$ cat src/rtl/intra_dc_sched_if.sv
// Control/handshake bundle between the DC intra sequencer and its neighbours:
// frame start/status, datapath control, neighbour fetch and prediction buffer.
interface intra_dc_sched_if;
    logic       start;
    logic       busy;
    logic       done;
    logic [9:0] blk_x;
    logic [9:0] blk_y;
    logic       haveLeft;
    logic       haveAbove;
    logic [9:0] w;
    logic [9:0] h;
    logic [9:0] log2W;
    logic [9:0] log2H;
    logic       nb_req;
    logic       nb_ack;
    logic       pb_valid;
    logic       pb_ready;

    modport master (
        input  start, nb_ack, pb_ready,
        output busy, done, blk_x, blk_y, haveLeft, haveAbove,
               w, h, log2W, log2H, nb_req, pb_valid
    );

    modport slave (
        output start, nb_ack, pb_ready,
        input  busy, done, blk_x, blk_y, haveLeft, haveAbove,
               w, h, log2W, log2H, nb_req, pb_valid
    );
endinterface

$ cat src/rtl/intra_dc_sched.sv
// Raster-order sequencer for the DC intra-prediction datapath: one 4x4 block
// in flight, neighbour fetch -> fixed-latency predict -> buffer handshake.
module intra_dc_sched #(
    parameter int FRAME_W_BLK = 4,
    parameter int FRAME_H_BLK = 4,
    parameter int PRED_LAT    = 1
) (
    input  logic             clk,
    input  logic             rst,
    intra_dc_sched_if.master bus
);
    typedef enum logic [2:0] {
        S_IDLE, S_FETCH, S_PREDICT, S_WRITE, S_ADVANCE, S_DONE
    } state_e;

    localparam logic [9:0] LAST_X = 10'(FRAME_W_BLK - 1);
    localparam logic [9:0] LAST_Y = 10'(FRAME_H_BLK - 1);
    localparam logic [3:0] LAT    = 4'(PRED_LAT);

    state_e     state_q, state_d;
    logic [9:0] blk_x_q, blk_x_d;
    logic [9:0] blk_y_q, blk_y_d;
    logic       have_left_q, have_left_d;
    logic       have_above_q, have_above_d;
    logic [3:0] lat_cnt_q, lat_cnt_d;
    logic       has_nb;

    assign has_nb = have_left_q | have_above_q;

    always_ff @(posedge clk) begin
        if (rst) begin
            state_q      <= S_IDLE;
            blk_x_q      <= '0;
            blk_y_q      <= '0;
            have_left_q  <= 1'b0;
            have_above_q <= 1'b0;
            lat_cnt_q    <= '0;
        end else begin
            state_q      <= state_d;
            blk_x_q      <= blk_x_d;
            blk_y_q      <= blk_y_d;
            have_left_q  <= have_left_d;
            have_above_q <= have_above_d;
            lat_cnt_q    <= lat_cnt_d;
        end
    end

    always_comb begin
        state_d      = state_q;
        blk_x_d      = blk_x_q;
        blk_y_d      = blk_y_q;
        have_left_d  = have_left_q;
        have_above_d = have_above_q;
        lat_cnt_d    = lat_cnt_q;
        case (state_q)
            S_IDLE: begin
                blk_x_d      = '0;
                blk_y_d      = '0;
                have_left_d  = 1'b0;
                have_above_d = 1'b0;
                if (bus.start) state_d = S_FETCH;
            end
            // Block (0,0) has no neighbours; the datapath falls back to mid-grey.
            S_FETCH: begin
                if (!has_nb || bus.nb_ack) begin
                    state_d   = S_PREDICT;
                    lat_cnt_d = LAT;
                end
            end
            S_PREDICT: begin
                lat_cnt_d = lat_cnt_q - 4'd1;
                if (lat_cnt_q == 4'd1) state_d = S_WRITE;
            end
            S_WRITE: begin
                if (bus.pb_ready) state_d = S_ADVANCE;
            end
            S_ADVANCE: begin
                if (blk_x_q == LAST_X && blk_y_q == LAST_Y) begin
                    state_d = S_DONE;
                end else if (blk_x_q == LAST_X) begin
                    state_d      = S_FETCH;
                    blk_x_d      = '0;
                    blk_y_d      = blk_y_q + 10'd1;
                    have_left_d  = 1'b0;
                    have_above_d = 1'b1;
                end else begin
                    state_d     = S_FETCH;
                    blk_x_d     = blk_x_q + 10'd1;
                    have_left_d = 1'b1;
                end
            end
            S_DONE:  state_d = S_IDLE;
            default: state_d = S_IDLE;
        endcase
    end

    assign bus.busy      = (state_q != S_IDLE);
    assign bus.done      = (state_q == S_DONE);
    assign bus.blk_x     = blk_x_q;
    assign bus.blk_y     = blk_y_q;
    assign bus.haveLeft  = have_left_q;
    assign bus.haveAbove = have_above_q;
    assign bus.w         = 10'd4;
    assign bus.h         = 10'd4;
    assign bus.log2W     = 10'd2;
    assign bus.log2H     = 10'd2;
    // Fetch unit keeps neighbour pixels stable until the block is accepted.
    assign bus.nb_req    = has_nb && (state_q == S_FETCH || state_q == S_PREDICT ||
                                      state_q == S_WRITE);
    assign bus.pb_valid  = (state_q == S_WRITE);
endmodule

$ cat src/flat_wrapper.sv
// flat-port wrapper written by rule: the top's interface ports become plain ports
module intra_dc_sched_flat 
#(
    parameter int FRAME_W_BLK = 4,
    parameter int FRAME_H_BLK = 4,
    parameter int PRED_LAT    = 1
)
  (clk, rst, bus_start, bus_nb_ack, bus_pb_ready, bus_busy, bus_done, bus_blk_x, bus_blk_y, bus_haveLeft, bus_haveAbove, bus_w, bus_h, bus_log2W, bus_log2H, bus_nb_req, bus_pb_valid);
  intra_dc_sched_if bus_i ();
  input  logic clk;
  input  logic rst;
  input wire logic [$bits(bus_i.start)-1:0] bus_start;
  input wire logic [$bits(bus_i.nb_ack)-1:0] bus_nb_ack;
  input wire logic [$bits(bus_i.pb_ready)-1:0] bus_pb_ready;
  output wire logic [$bits(bus_i.busy)-1:0] bus_busy;
  output wire logic [$bits(bus_i.done)-1:0] bus_done;
  output wire logic [$bits(bus_i.blk_x)-1:0] bus_blk_x;
  output wire logic [$bits(bus_i.blk_y)-1:0] bus_blk_y;
  output wire logic [$bits(bus_i.haveLeft)-1:0] bus_haveLeft;
  output wire logic [$bits(bus_i.haveAbove)-1:0] bus_haveAbove;
  output wire logic [$bits(bus_i.w)-1:0] bus_w;
  output wire logic [$bits(bus_i.h)-1:0] bus_h;
  output wire logic [$bits(bus_i.log2W)-1:0] bus_log2W;
  output wire logic [$bits(bus_i.log2H)-1:0] bus_log2H;
  output wire logic [$bits(bus_i.nb_req)-1:0] bus_nb_req;
  output wire logic [$bits(bus_i.pb_valid)-1:0] bus_pb_valid;
  assign bus_i.start = bus_start;
  assign bus_i.nb_ack = bus_nb_ack;
  assign bus_i.pb_ready = bus_pb_ready;
  assign bus_busy = bus_i.busy;
  assign bus_done = bus_i.done;
  assign bus_blk_x = bus_i.blk_x;
  assign bus_blk_y = bus_i.blk_y;
  assign bus_haveLeft = bus_i.haveLeft;
  assign bus_haveAbove = bus_i.haveAbove;
  assign bus_w = bus_i.w;
  assign bus_h = bus_i.h;
  assign bus_log2W = bus_i.log2W;
  assign bus_log2H = bus_i.log2H;
  assign bus_nb_req = bus_i.nb_req;
  assign bus_pb_valid = bus_i.pb_valid;
  intra_dc_sched #(.FRAME_W_BLK(FRAME_W_BLK), .FRAME_H_BLK(FRAME_H_BLK), .PRED_LAT(PRED_LAT)) u_core (.clk(clk), .rst(rst), .bus(bus_i));
endmodule
$ cat config.mk
export PLATFORM = asap7
export DESIGN_NAME = intra_dc_sched_flat
export DESIGN_NICKNAME = d
export VERILOG_FILES = /design/src/rtl/intra_dc_sched_if.sv /design/src/rtl/intra_dc_sched.sv /design/src/flat_wrapper.sv
export SDC_FILE = /design/constraint.sdc
export NUM_CORES = 1
export LEC_CHECK = 0
export BUFFER_PORTS_ARGS = -buffer_cell BUFx2_ASAP7_75t_R
export CORE_MARGIN = 1.5
export CORE_UTILIZATION = 52
export CORNER = BC
export CTS_CLUSTER_SIZE = 28
export DETAILED_ROUTE_END_ITERATION = 7
export HOLD_SLACK_MARGIN = 8.0
export PLACE_DENSITY_LB_ADDON = 0.08
export RECOVER_POWER = 100
export SETUP_SLACK_MARGIN = 10.0
export SLEW_MARGIN = 20
export SYNTH_ARGS = -nofsm -noshare
export SYNTH_HDL_FRONTEND = slang
export SYNTH_SLANG_ARGS = --single-unit
$ cat constraint.sdc
# times in ps, capacitances in fF
create_clock -name clk -period 245 [get_ports clk]
set_clock_uncertainty 5 [all_clocks]
set_input_delay 36.75 -clock clk [delete_from_list [all_inputs] [get_ports clk]]
set_output_delay 36.75 -clock clk [all_outputs]
set_load 5 [all_outputs]
==> flow_summary.yaml, run 1 <==
synthesis:
  synth.most_common_cell: "BUFx2"
  syn_area_per_cell_um2: 0.112
  synth-async-reset-ratio_pct: 0
  synth.top_cell.area_share_pct: 31.7
  yosysWarnings: 1
  synth_area_leaders: "DFFHQNx1, BUFx2, AO21x1"
  yosysUniqueCellTypes: 33
  synthTopCellsByCount: "BUFx2, INVx1, DFFHQNx1, AO21x1, NAND2x1"
  syn_inst: 237
  ys_ff_latch: 29
  ys.flop_type: "DFFHQNx1"
  yosys.area.top_type: "DFFHQNx1"
  synth_area_um2: 26.6
  ys_seq_area_share_pct: 31.7
placement:
  place.gp.congestion: 0.520
  portBuffers: 30
  dp_slack_ps: 40.5
  dp_hpwl_um: 396
power_and_ir_drop:
  swShare_pct: 38.9
  p_int_uw: 324
  p_leak_nw: 17.7
  p_switching_uw: 206
  power_density_mw_per_mm2: 18100
  ir_drop_mv: 3.40
  p_clk_share_pct: 20.6
  seq_power_share_pct: 42.0
  share_comb_of_total_power_pct: 37.5
route:
  postRouteAntennaNets: 0
  drt-total-wl_um: 490
  drc_errors: 0
  vias_per_cell: 5.73
  wl_per_cell_um: 1.52
  dr.pass1.iters: 3
  drt_iter0_markers: 47
  vias: 1844
timing:
  worstMarginPinSlew_ps: 90.0
  period_share_pct: 89.4
  finalMaxSlewViolations: 0
  layout_setup_ws_ps: 26.0
  finalCriticalPeriod_ps: 219
  max_freq_mhz: 4570
  grt_setup_unrepaired: "no"
  slew_headroom_pct: 71.9
  finalSetupViolCount: 0
  finalHoldViolations: 0
  tns_ps: 0
clocking:
  cts_tree: "done"
  clock_latency_ps: 37
  cts_made_buffers: 5
  cts_max_level: 2
  clkTransAtPathRegs_ps: 23
  clock_sinks: 29
  clockBufferDepth: 2
  post_cts_resized: 0
  cts_root_buf: "BUFx2"
final_layout:
  nNetsFinal: 274
  num_antenna_cells: 0
  syn2layout_area_growth_pct: 9.96
  fin_util_pct: 58.5
  drive_gt1_share_pct: 27.4
hold_path:
  worstHoldStart: "rst"
  min_path_type: "input port to flop"
floorplanning:
  dieArea_um2: 103
  die_x_um: 10.2
  fp.dieH_um: 10.2
  design.core.area_um2: 50.0
  num_rows: 26
  start_util_pct: 53.2
  pin_count: 71
grt:
  grt_util_all_layers_pct: 6.01
  overflow: 0
  grt_first_pass_wirelength_um: 799
  grt_pass1_vias: 1785
  grt_max_degree: 14
setup_path:
  worst_ep_required_time_ps: 203
  worst_ep_arrival_time_ps: 177
  crit_type: "flop to output port"
  worstSetupEndpointType: "output port"
  reg2reg_from: "u_core.bus.blk_x[5]$_SDFFE_PP0P_"
  startpoint: "u_core.state_q[2]$_SDFFE_PP0P_"
  cp_max_fo: 13
  worstSetupStartpointType: "flop"
job:
  maxCapViolCount: 0
run_status:
  outcome: "finished clean"
power by group through the flow:
stage,combinational [mW],sequential (mW),clock [mW]
detailed placement,0.198,0.230,0
CTS,0.199,0.223,0.110
floorplan,0.203,0.225,0
finish,0.199,0.222,0.109
global placement,0.199,0.230,0
global route,0.208,0.224,0.115
layout by cell type (no fill, tap or decap):
master    instances
BUFx2            42
TIELOx1          36
INVx1            31
DFFHQNx1         29
AO21x1           18
NAND2x1          15
AND3x1           12
OAI21x1          11
OR3x1            10
AND2x2            8
AND4x1            8
NOR2x1            6
OR2x2             6
OA211x2           4
OR4x1             4
TIEHIx1           4
NAND3x1           3
XNOR2x2           3
OA21x2            3
OR4x2             2
OR5x1             2
AOI211x1          2
NAND2x2           1
XNOR2x1           1
OAI22x1           1
OA31x2            1
AOI21x1           1
OR3x4             1
AO221x1           1
AND3x2            1
NOR3x1            1
BUFx4f            1
INVx3             1
worst max-delay path: stages, from the launching register on:
cell      delay, ps
DFFHQNx1         68
INVx1            19
OR3x1            26
INVx1             7
BUFx2            19
path summary, 6_finish.rpt:
| kind | to | slack (ps) | cells after the start |
|---|---|---|---|
| max | bus_pb_valid | 26 | 4 |
| min | u_core.state_q[2]$_SDFFE_PP0P_ | 16 | 3 |
| max reg2reg | u_core.bus.blk_y[1]$_SDFFE_PP0P_ | 35 | 5 |
| min reg2reg | u_core.bus.blk_y[4]$_SDFFE_PP0P_ | 35 | 1 |
what timing repair did:
item,4_1_cts,5_1_grt
hold endpoints to repair,1,0
hold buffers,1,0
setup buffers,0,0
logic make-up (layout without fill, tap and decap cells):
group                     Yosys count  after routing  synth area share, %
DFF                                29             29                 31.7
other                               2             40                0.328
AOI/OAI and AO/OA                  42             42                 17.3
and+or+nand+nor                    80             80                 29.0
xor gates and xnor gates            4              4                 2.46
buffers and inverters              80             75                 19.2
flip-flops by register name, indices dropped and copies added, names as in the netlist:
name / count
u_core.bus.haveAbove: 1
u_core.lat_cnt_q: 4
u_core.bus.haveLeft: 1
u_core.state_q: 3
u_core.bus.blk_x: 10
u_core.bus.blk_y: 10
metal layers:
layer	track usage (%)	vias to the layer above	share of wire (%)	wire length [um]
M1	-	764	-	-
M2	13.4	939	41	203
M3	10.7	97	43	211
M4	2.92	44	8.4	41
M5	2.53	0	6.7	33
M6	0	0	0	0
M7	0	-	0	0
layout make-up:
| type | count | area, um2 |
|---|---|---|
| Clock buffer | 7 | 0.554 |
| Tie cell | 40 | 1.75 |
| Fill cell | 331 | 20.7 |
| Multi-Input combinational cell | 126 | 13.0 |
| Timing Repair Buffer | 36 | 2.62 |
| Inverter | 31 | 1.36 |
| Sequential cell | 29 | 8.46 |
| Tap cell | 52 | 1.52 |
| Clock inverter | 1 | 0.0729 |
per-stage QoR:
stage / cell area, um2 / power, mW / hold slack, ps / std cells
after floorplan: 28.3 / 0.428 / 27.0 / 275
after global placement: 28.7 / 0.429 / 34.9 / 313
after detailed placement: 28.7 / 0.428 / 34.8 / 313
after CTS: 29.4 / 0.532 / 15.5 / 322
after global routing: 29.3 / 0.547 / 15.5 / 322
final: 29.3 / 0.530 / 16.3 / 322
(Power assumes the default switching activity.)
==> run 2: changes to the inputs <==
--- a/config.mk
+++ b/config.mk
@@ -7,7 +7,7 @@
 export LEC_CHECK = 0
 export BUFFER_PORTS_ARGS = -buffer_cell BUFx2_ASAP7_75t_R
 export CORE_MARGIN = 1.5
-export CORE_UTILIZATION = 52
+export CORE_UTILIZATION = 47
 export CORNER = BC
 export CTS_CLUSTER_SIZE = 28
 export DETAILED_ROUTE_END_ITERATION = 7
==> constraint.sdc (replaced) <==
# times in ps, capacitances in fF
create_clock -name clk -period 200 [get_ports clk]
set_clock_uncertainty 5 [all_clocks]
set_input_delay 30 -clock clk [delete_from_list [all_inputs] [get_ports clk]]
set_output_delay 30 -clock clk [all_outputs]
set_load 5 [all_outputs]
==> flow_summary.yaml, run 2 (synthesis gave the netlist of run 1 again) <==
route:
  wl_per_cell_um: 1.51
  vias_per_cell: 5.69
  postRouteAntennaNets: 0
  dr.pass1.iters: 2
  drt_iter0_markers: 32
  drc_errors: 0
  vias: 1970
  drt-total-wl_um: 524
final_layout:
  fillers: 350
  syn2layout_area_growth_pct: 17.2
  drive_gt1_share_pct: 34.2
  nNetsFinal: 297
  layout_commonest_cell: "BUFx2"
  mostFrequentLayoutCells: "BUFx2, TIELOx1, INVx1, DFFHQNx1, AO21x1"
  num_antenna_cells: 0
  fin_cells: 346
job:
  maxCapViolCount: 0
floorplanning:
  fp.dieH_um: 10.5
  pin_count: 71
  dieArea_um2: 111
  start_util_pct: 48.7
  num_rows: 27
  die_x_um: 10.5
  design.core.area_um2: 54.7
run_status:
  outcome: "finished clean"
grt:
  grt_first_pass_wirelength_um: 822
  grt_pass1_vias: 1876
  grt_util_all_layers_pct: 5.75
  grt_max_degree: 12
  overflow: 0
  grt_util_m2_pct: 11.4
  grt_busiest_layer: "M2"
  grt_util_m3_pct: 10.9
  grtUsagem4_pct: 3.29
clocking:
  clkTransAtPathRegs_ps: 20
  cts_tree: "done"
  cts_made_buffers: 5
  clock_latency_ps: 36
  cts_max_level: 2
  clock_sinks: 29
  cts_root_buf: "BUFx2"
  clockBufferDepth: 2
setup_path:
  critical-path-top-delay-family: "compound AO/OA/AOI/OAI gates"
  worstSetupEndpointType: "flop"
  worst_ep_required_time_ps: 218
  critPathSlowestCell: "DFFHQNx1"
  cp_max_fo: 11
  crit_type: "flop to flop"
  worstSetupStartpointType: "flop"
  crit_chain: "NOR2x1 > BUFx2 > AND3x1 > AO21x1 > AO21x1 > BUFx2 > OAI22x1"
  slowest_delay_ps: 48
  worst_ep_arrival_time_ps: 212
  crit_buf_inv: 2
timing:
  tns_ps: 0
  finalSetupViolCount: 0
  whs_ps: 13.3
  max_freq_mhz: 5150
  finalHoldViolations: 0
  slew_headroom_pct: 85.0
  worstMarginPinSlew_ps: 47.9
  finalCriticalPeriod_ps: 194
  finalMaxSlewViolations: 0
  period_share_pct: 97.0
  grt_setup_unrepaired: "yes"
placement:
  portBuffers: 30
  dp.cells: 335
  place.gp.congestion: 0.502
  dp_hpwl_um: 424
power_and_ir_drop:
  ir_drop_mv: 4.30
  power_density_mw_per_mm2: 21300
  p_leak_nw: 20.5
hold_path:
  min_path_type: "input port to flop"
run 2: changes by cell type in the layout (fill, tap and decap cells not counted):
cell      before  now
INVx3          1    0
BUFx6f         0    2
BUFx3          0    5
OR5x2          0    1
OR4x1          4    3
DFFHQNx1      29   27
DFFHQNx2       0    2
BUFx2         42   58
OR4x2          2    3
OR5x1          2    1
run 2: worst register-to-register path, stage by stage (launching register included):
cell and delay, ps:
DFFHQNx1 48, NOR2x1 15, BUFx2 20, AND3x1 14, AO21x1 19, AO21x1 16
BUFx2 29, OAI22x1 16
run 2: layer usage:
layer	vias up	wire length, um
M4	44	58
M6	0	0
M2	1002	196
M1	810	-
M3	114	234
M7	-	0
M5	0	34
run 2: through the flow:
step	instance area [um2]	util, %	power [mW]	worst slack [ps]
final	31.2	57.1	0.666	5.91
after global routing	31.2	57.1	0.688	0.899
after CTS	31.6	57.7	0.670	6.16
after detailed placement	30.5	55.7	0.537	9.05
after global placement	30.5	55.7	0.537	10.0
after floorplan	28.3	-	0.525	10.2
run 2: report_power, final:
part           switching, mW  internal (mW)  leakage, nW
Clock                 0.0731         0.0519        0.348
Combinational          0.159          0.113         15.3
Sequential            0.0199          0.250         4.85
Total                  0.252          0.415         20.5
run 2: final cells by class:
| type | count | area [um2] | share of cell area (%) |
|---|---|---|---|
| Multi-Input combinational cell | 126 | 13.0 | 41.6 |
| Sequential cell | 29 | 8.49 | 27.2 |
| Timing Repair Buffer | 59 | 4.52 | 14.5 |
| Tie cell | 40 | 1.75 | 5.60 |
| Tap cell | 54 | 1.57 | 5.04 |
| Inverter | 31 | 1.36 | 4.34 |
| Clock buffer | 7 | 0.554 | 1.77 |
run 2: what timing repair did:
| item | in CTS | in global routing |
|---|---|---|
| pin swaps | 0 | 0 |
| setup endpoints to repair | 5 | 5 |
| gates resized for setup | 7 | 0 |
| setup buffers | 3 | 0 |
| endpoints found under the hold margin | 1 | 0 |
| hold buffers | 1 | 0 |
run 2: path summary, 6_finish.rpt:
check | from | endpoint | slack [ps] | depth (start not counted)
max | u_core.bus.blk_x[1]$_SDFFE_PP0P_ | u_core.bus.blk_y[3]$_SDFFE_PP0P_ | 6 | 7
min | rst | u_core.state_q[2]$_SDFFE_PP0P_ | 13 | 3
max reg2reg | u_core.bus.blk_x[1]$_SDFFE_PP0P_ | u_core.bus.blk_y[3]$_SDFFE_PP0P_ | 6 | 7
min reg2reg | u_core.bus.haveAbove$_SDFFE_PP0P_ | u_core.bus.haveAbove$_SDFFE_PP0P_ | 37 | 1
==> run 3: changes to the inputs <==
--- a/config.mk
+++ b/config.mk
@@ -13,7 +13,6 @@
 export DETAILED_ROUTE_END_ITERATION = 7
 export HOLD_SLACK_MARGIN = 8.0
 export PLACE_DENSITY_LB_ADDON = 0.08
-export RECOVER_POWER = 100
 export SETUP_SLACK_MARGIN = 10.0
 export SLEW_MARGIN = 20
 export SYNTH_ARGS = -nofsm -noshare
==> flow_summary.yaml, run 3 (synthesis gave the netlist of run 1 again) <==
floorplanning:
  pin_count: 71
  num_rows: 27
  fp.dieH_um: 10.5
  die_x_um: 10.5
  dieArea_um2: 111
  start_util_pct: 48.7
  design.core.area_um2: 54.7
setup_path:
  reg2regPathDepth: 5
  worstSetupEndpointType: "output port"
  reg2reg_from: "u_core.bus.blk_x[1]$_SDFFE_PP0P_"
  worst_ep_required_time_ps: 165
  crit_type: "flop to output port"
  startpoint: "u_core.state_q[0]$_SDFFE_PP0P_"
  worst_ep_arrival_time_ps: 159
  worstSetupStartpointType: "flop"
  cp_max_fo: 9
run_status:
  outcome: "finished clean"
route:
  vias: 1960
  postRouteAntennaNets: 0
  vias_per_cell: 5.66
  wl_per_cell_um: 1.51
  drt-total-wl_um: 524
  drc_errors: 0
  dr.pass1.iters: 2
  drt_iter0_markers: 39
grt:
  overflow: 0
  grt_busiest_layer: "M2"
  grt_util_all_layers_pct: 5.75
  grtUsagem4_pct: 3.29
  grt_pass1_vias: 1876
  grt_max_degree: 12
  grt_first_pass_wirelength_um: 822
  grt_util_m3_pct: 10.9
  grt_util_m2_pct: 11.4
final_layout:
  nNetsFinal: 297
  mostFrequentLayoutCells: "TIELOx1, BUFx2, INVx1, BUFx3, DFFHQNx1"
  syn2layout_area_growth_pct: 18.4
  num_antenna_cells: 0
  stdcell_area_um2: 31.6
  drive_gt1_share_pct: 34.2
timing:
  finalMaxSlewViolations: 0
  finalHoldViolations: 0
  period_share_pct: 96.9
  max_freq_mhz: 5160
  layout_setup_ws_ps: 6.11
  whs_ps: 13.3
  slew_headroom_pct: 85.0
  finalCriticalPeriod_ps: 194
  tns_ps: 0
  grt_setup_unrepaired: "yes"
  finalSetupViolCount: 0
  worstMarginPinSlew_ps: 48.1
clocking:
  cts_root_buf: "BUFx2"
  clockBufferDepth: 2
  clkTransAtPathRegs_ps: 20
  cts_tree: "done"
  cts_made_buffers: 5
  clock_latency_ps: 36
  clock_sinks: 29
  cts_max_level: 2
job:
  maxCapViolCount: 0
power_and_ir_drop:
  ir_drop_mv: 4.30
  seq_power_share_pct: 40.4
  p_clk_share_pct: 18.7
  share_comb_of_total_power_pct: 40.9
  p_int_uw: 416
  p_leak_nw: 21.6
  power_density_mw_per_mm2: 21200
  p_switching_uw: 252
  power_uw: 668
  swShare_pct: 37.7
placement:
  place.gp.congestion: 0.502
  portBuffers: 30
  place_area_um2: 30.5
  dp_hpwl_um: 424
  dp_slack_ps: 9.05
hold_path:
  worstHoldStart: "rst"
  min_path_type: "input port to flop"
  hold_path_depth: 3
run 3: final timing paths:
path | end | slack, ps
setup / recovery | bus_busy | 6
hold / removal | u_core.state_q[2]$_SDFFE_PP0P_ | 13
setup reg to reg | u_core.bus.blk_x[9]$_SDFFE_PP0P_ | 13
hold reg to reg | u_core.bus.haveAbove$_SDFFE_PP0P_ | 37
run 3: what timing repair did:
| action | CTS | global route |
|---|---|---|
| hold endpoints to repair | 1 | 0 |
| hold buffers | 1 | 0 |
| resized for setup | 7 | 0 |
| setup endpoints to repair | 5 | 5 |
| setup buffers | 3 | 0 |
| gates cloned | 0 | 0 |
run 3: final cells by class:
cell class                      instances  area, um2
Fill cell                             355       23.2
Clock buffer                            7      0.554
Tap cell                               54       1.57
Sequential cell                        29       8.49
Multi-Input combinational cell        126       13.0
Tie cell                               40       1.75
Timing Repair Buffer                   59       4.84
Inverter                               31       1.36
run 3: worst max-delay path, stage by stage, from the launching register on:
cell and delay [ps]:
DFFHQNx1 41, BUFx3 22, AND2x2 25, NAND2x1 12
BUFx2 21
run 3: power by group through the flow:
stage,registers (mW),logic [mW],clock network [mW]
3_3_place_gp,0.281,0.256,0
6_report,0.270,0.273,0.125
4_1_cts,0.270,0.273,0.128
3_5_place_dp,0.281,0.256,0
5_1_grt,0.271,0.284,0.135
2_1_floorplan,0.276,0.249,0
run 3: routing by layer:
layer  vias up  routed length, um
M7           -                  0
M5           0                 34
M4          44                 58
M2         995                197
M3         111                234
M6           0                  0
M1         810                  -
run 3: metrics by stage:
step	util (%)	instances
2_1_floorplan	-	275
3_3_place_gp	55.7	335
3_5_place_dp	55.7	335
4_1_cts	57.7	346
5_1_grt	57.7	346
6_report	57.7	346
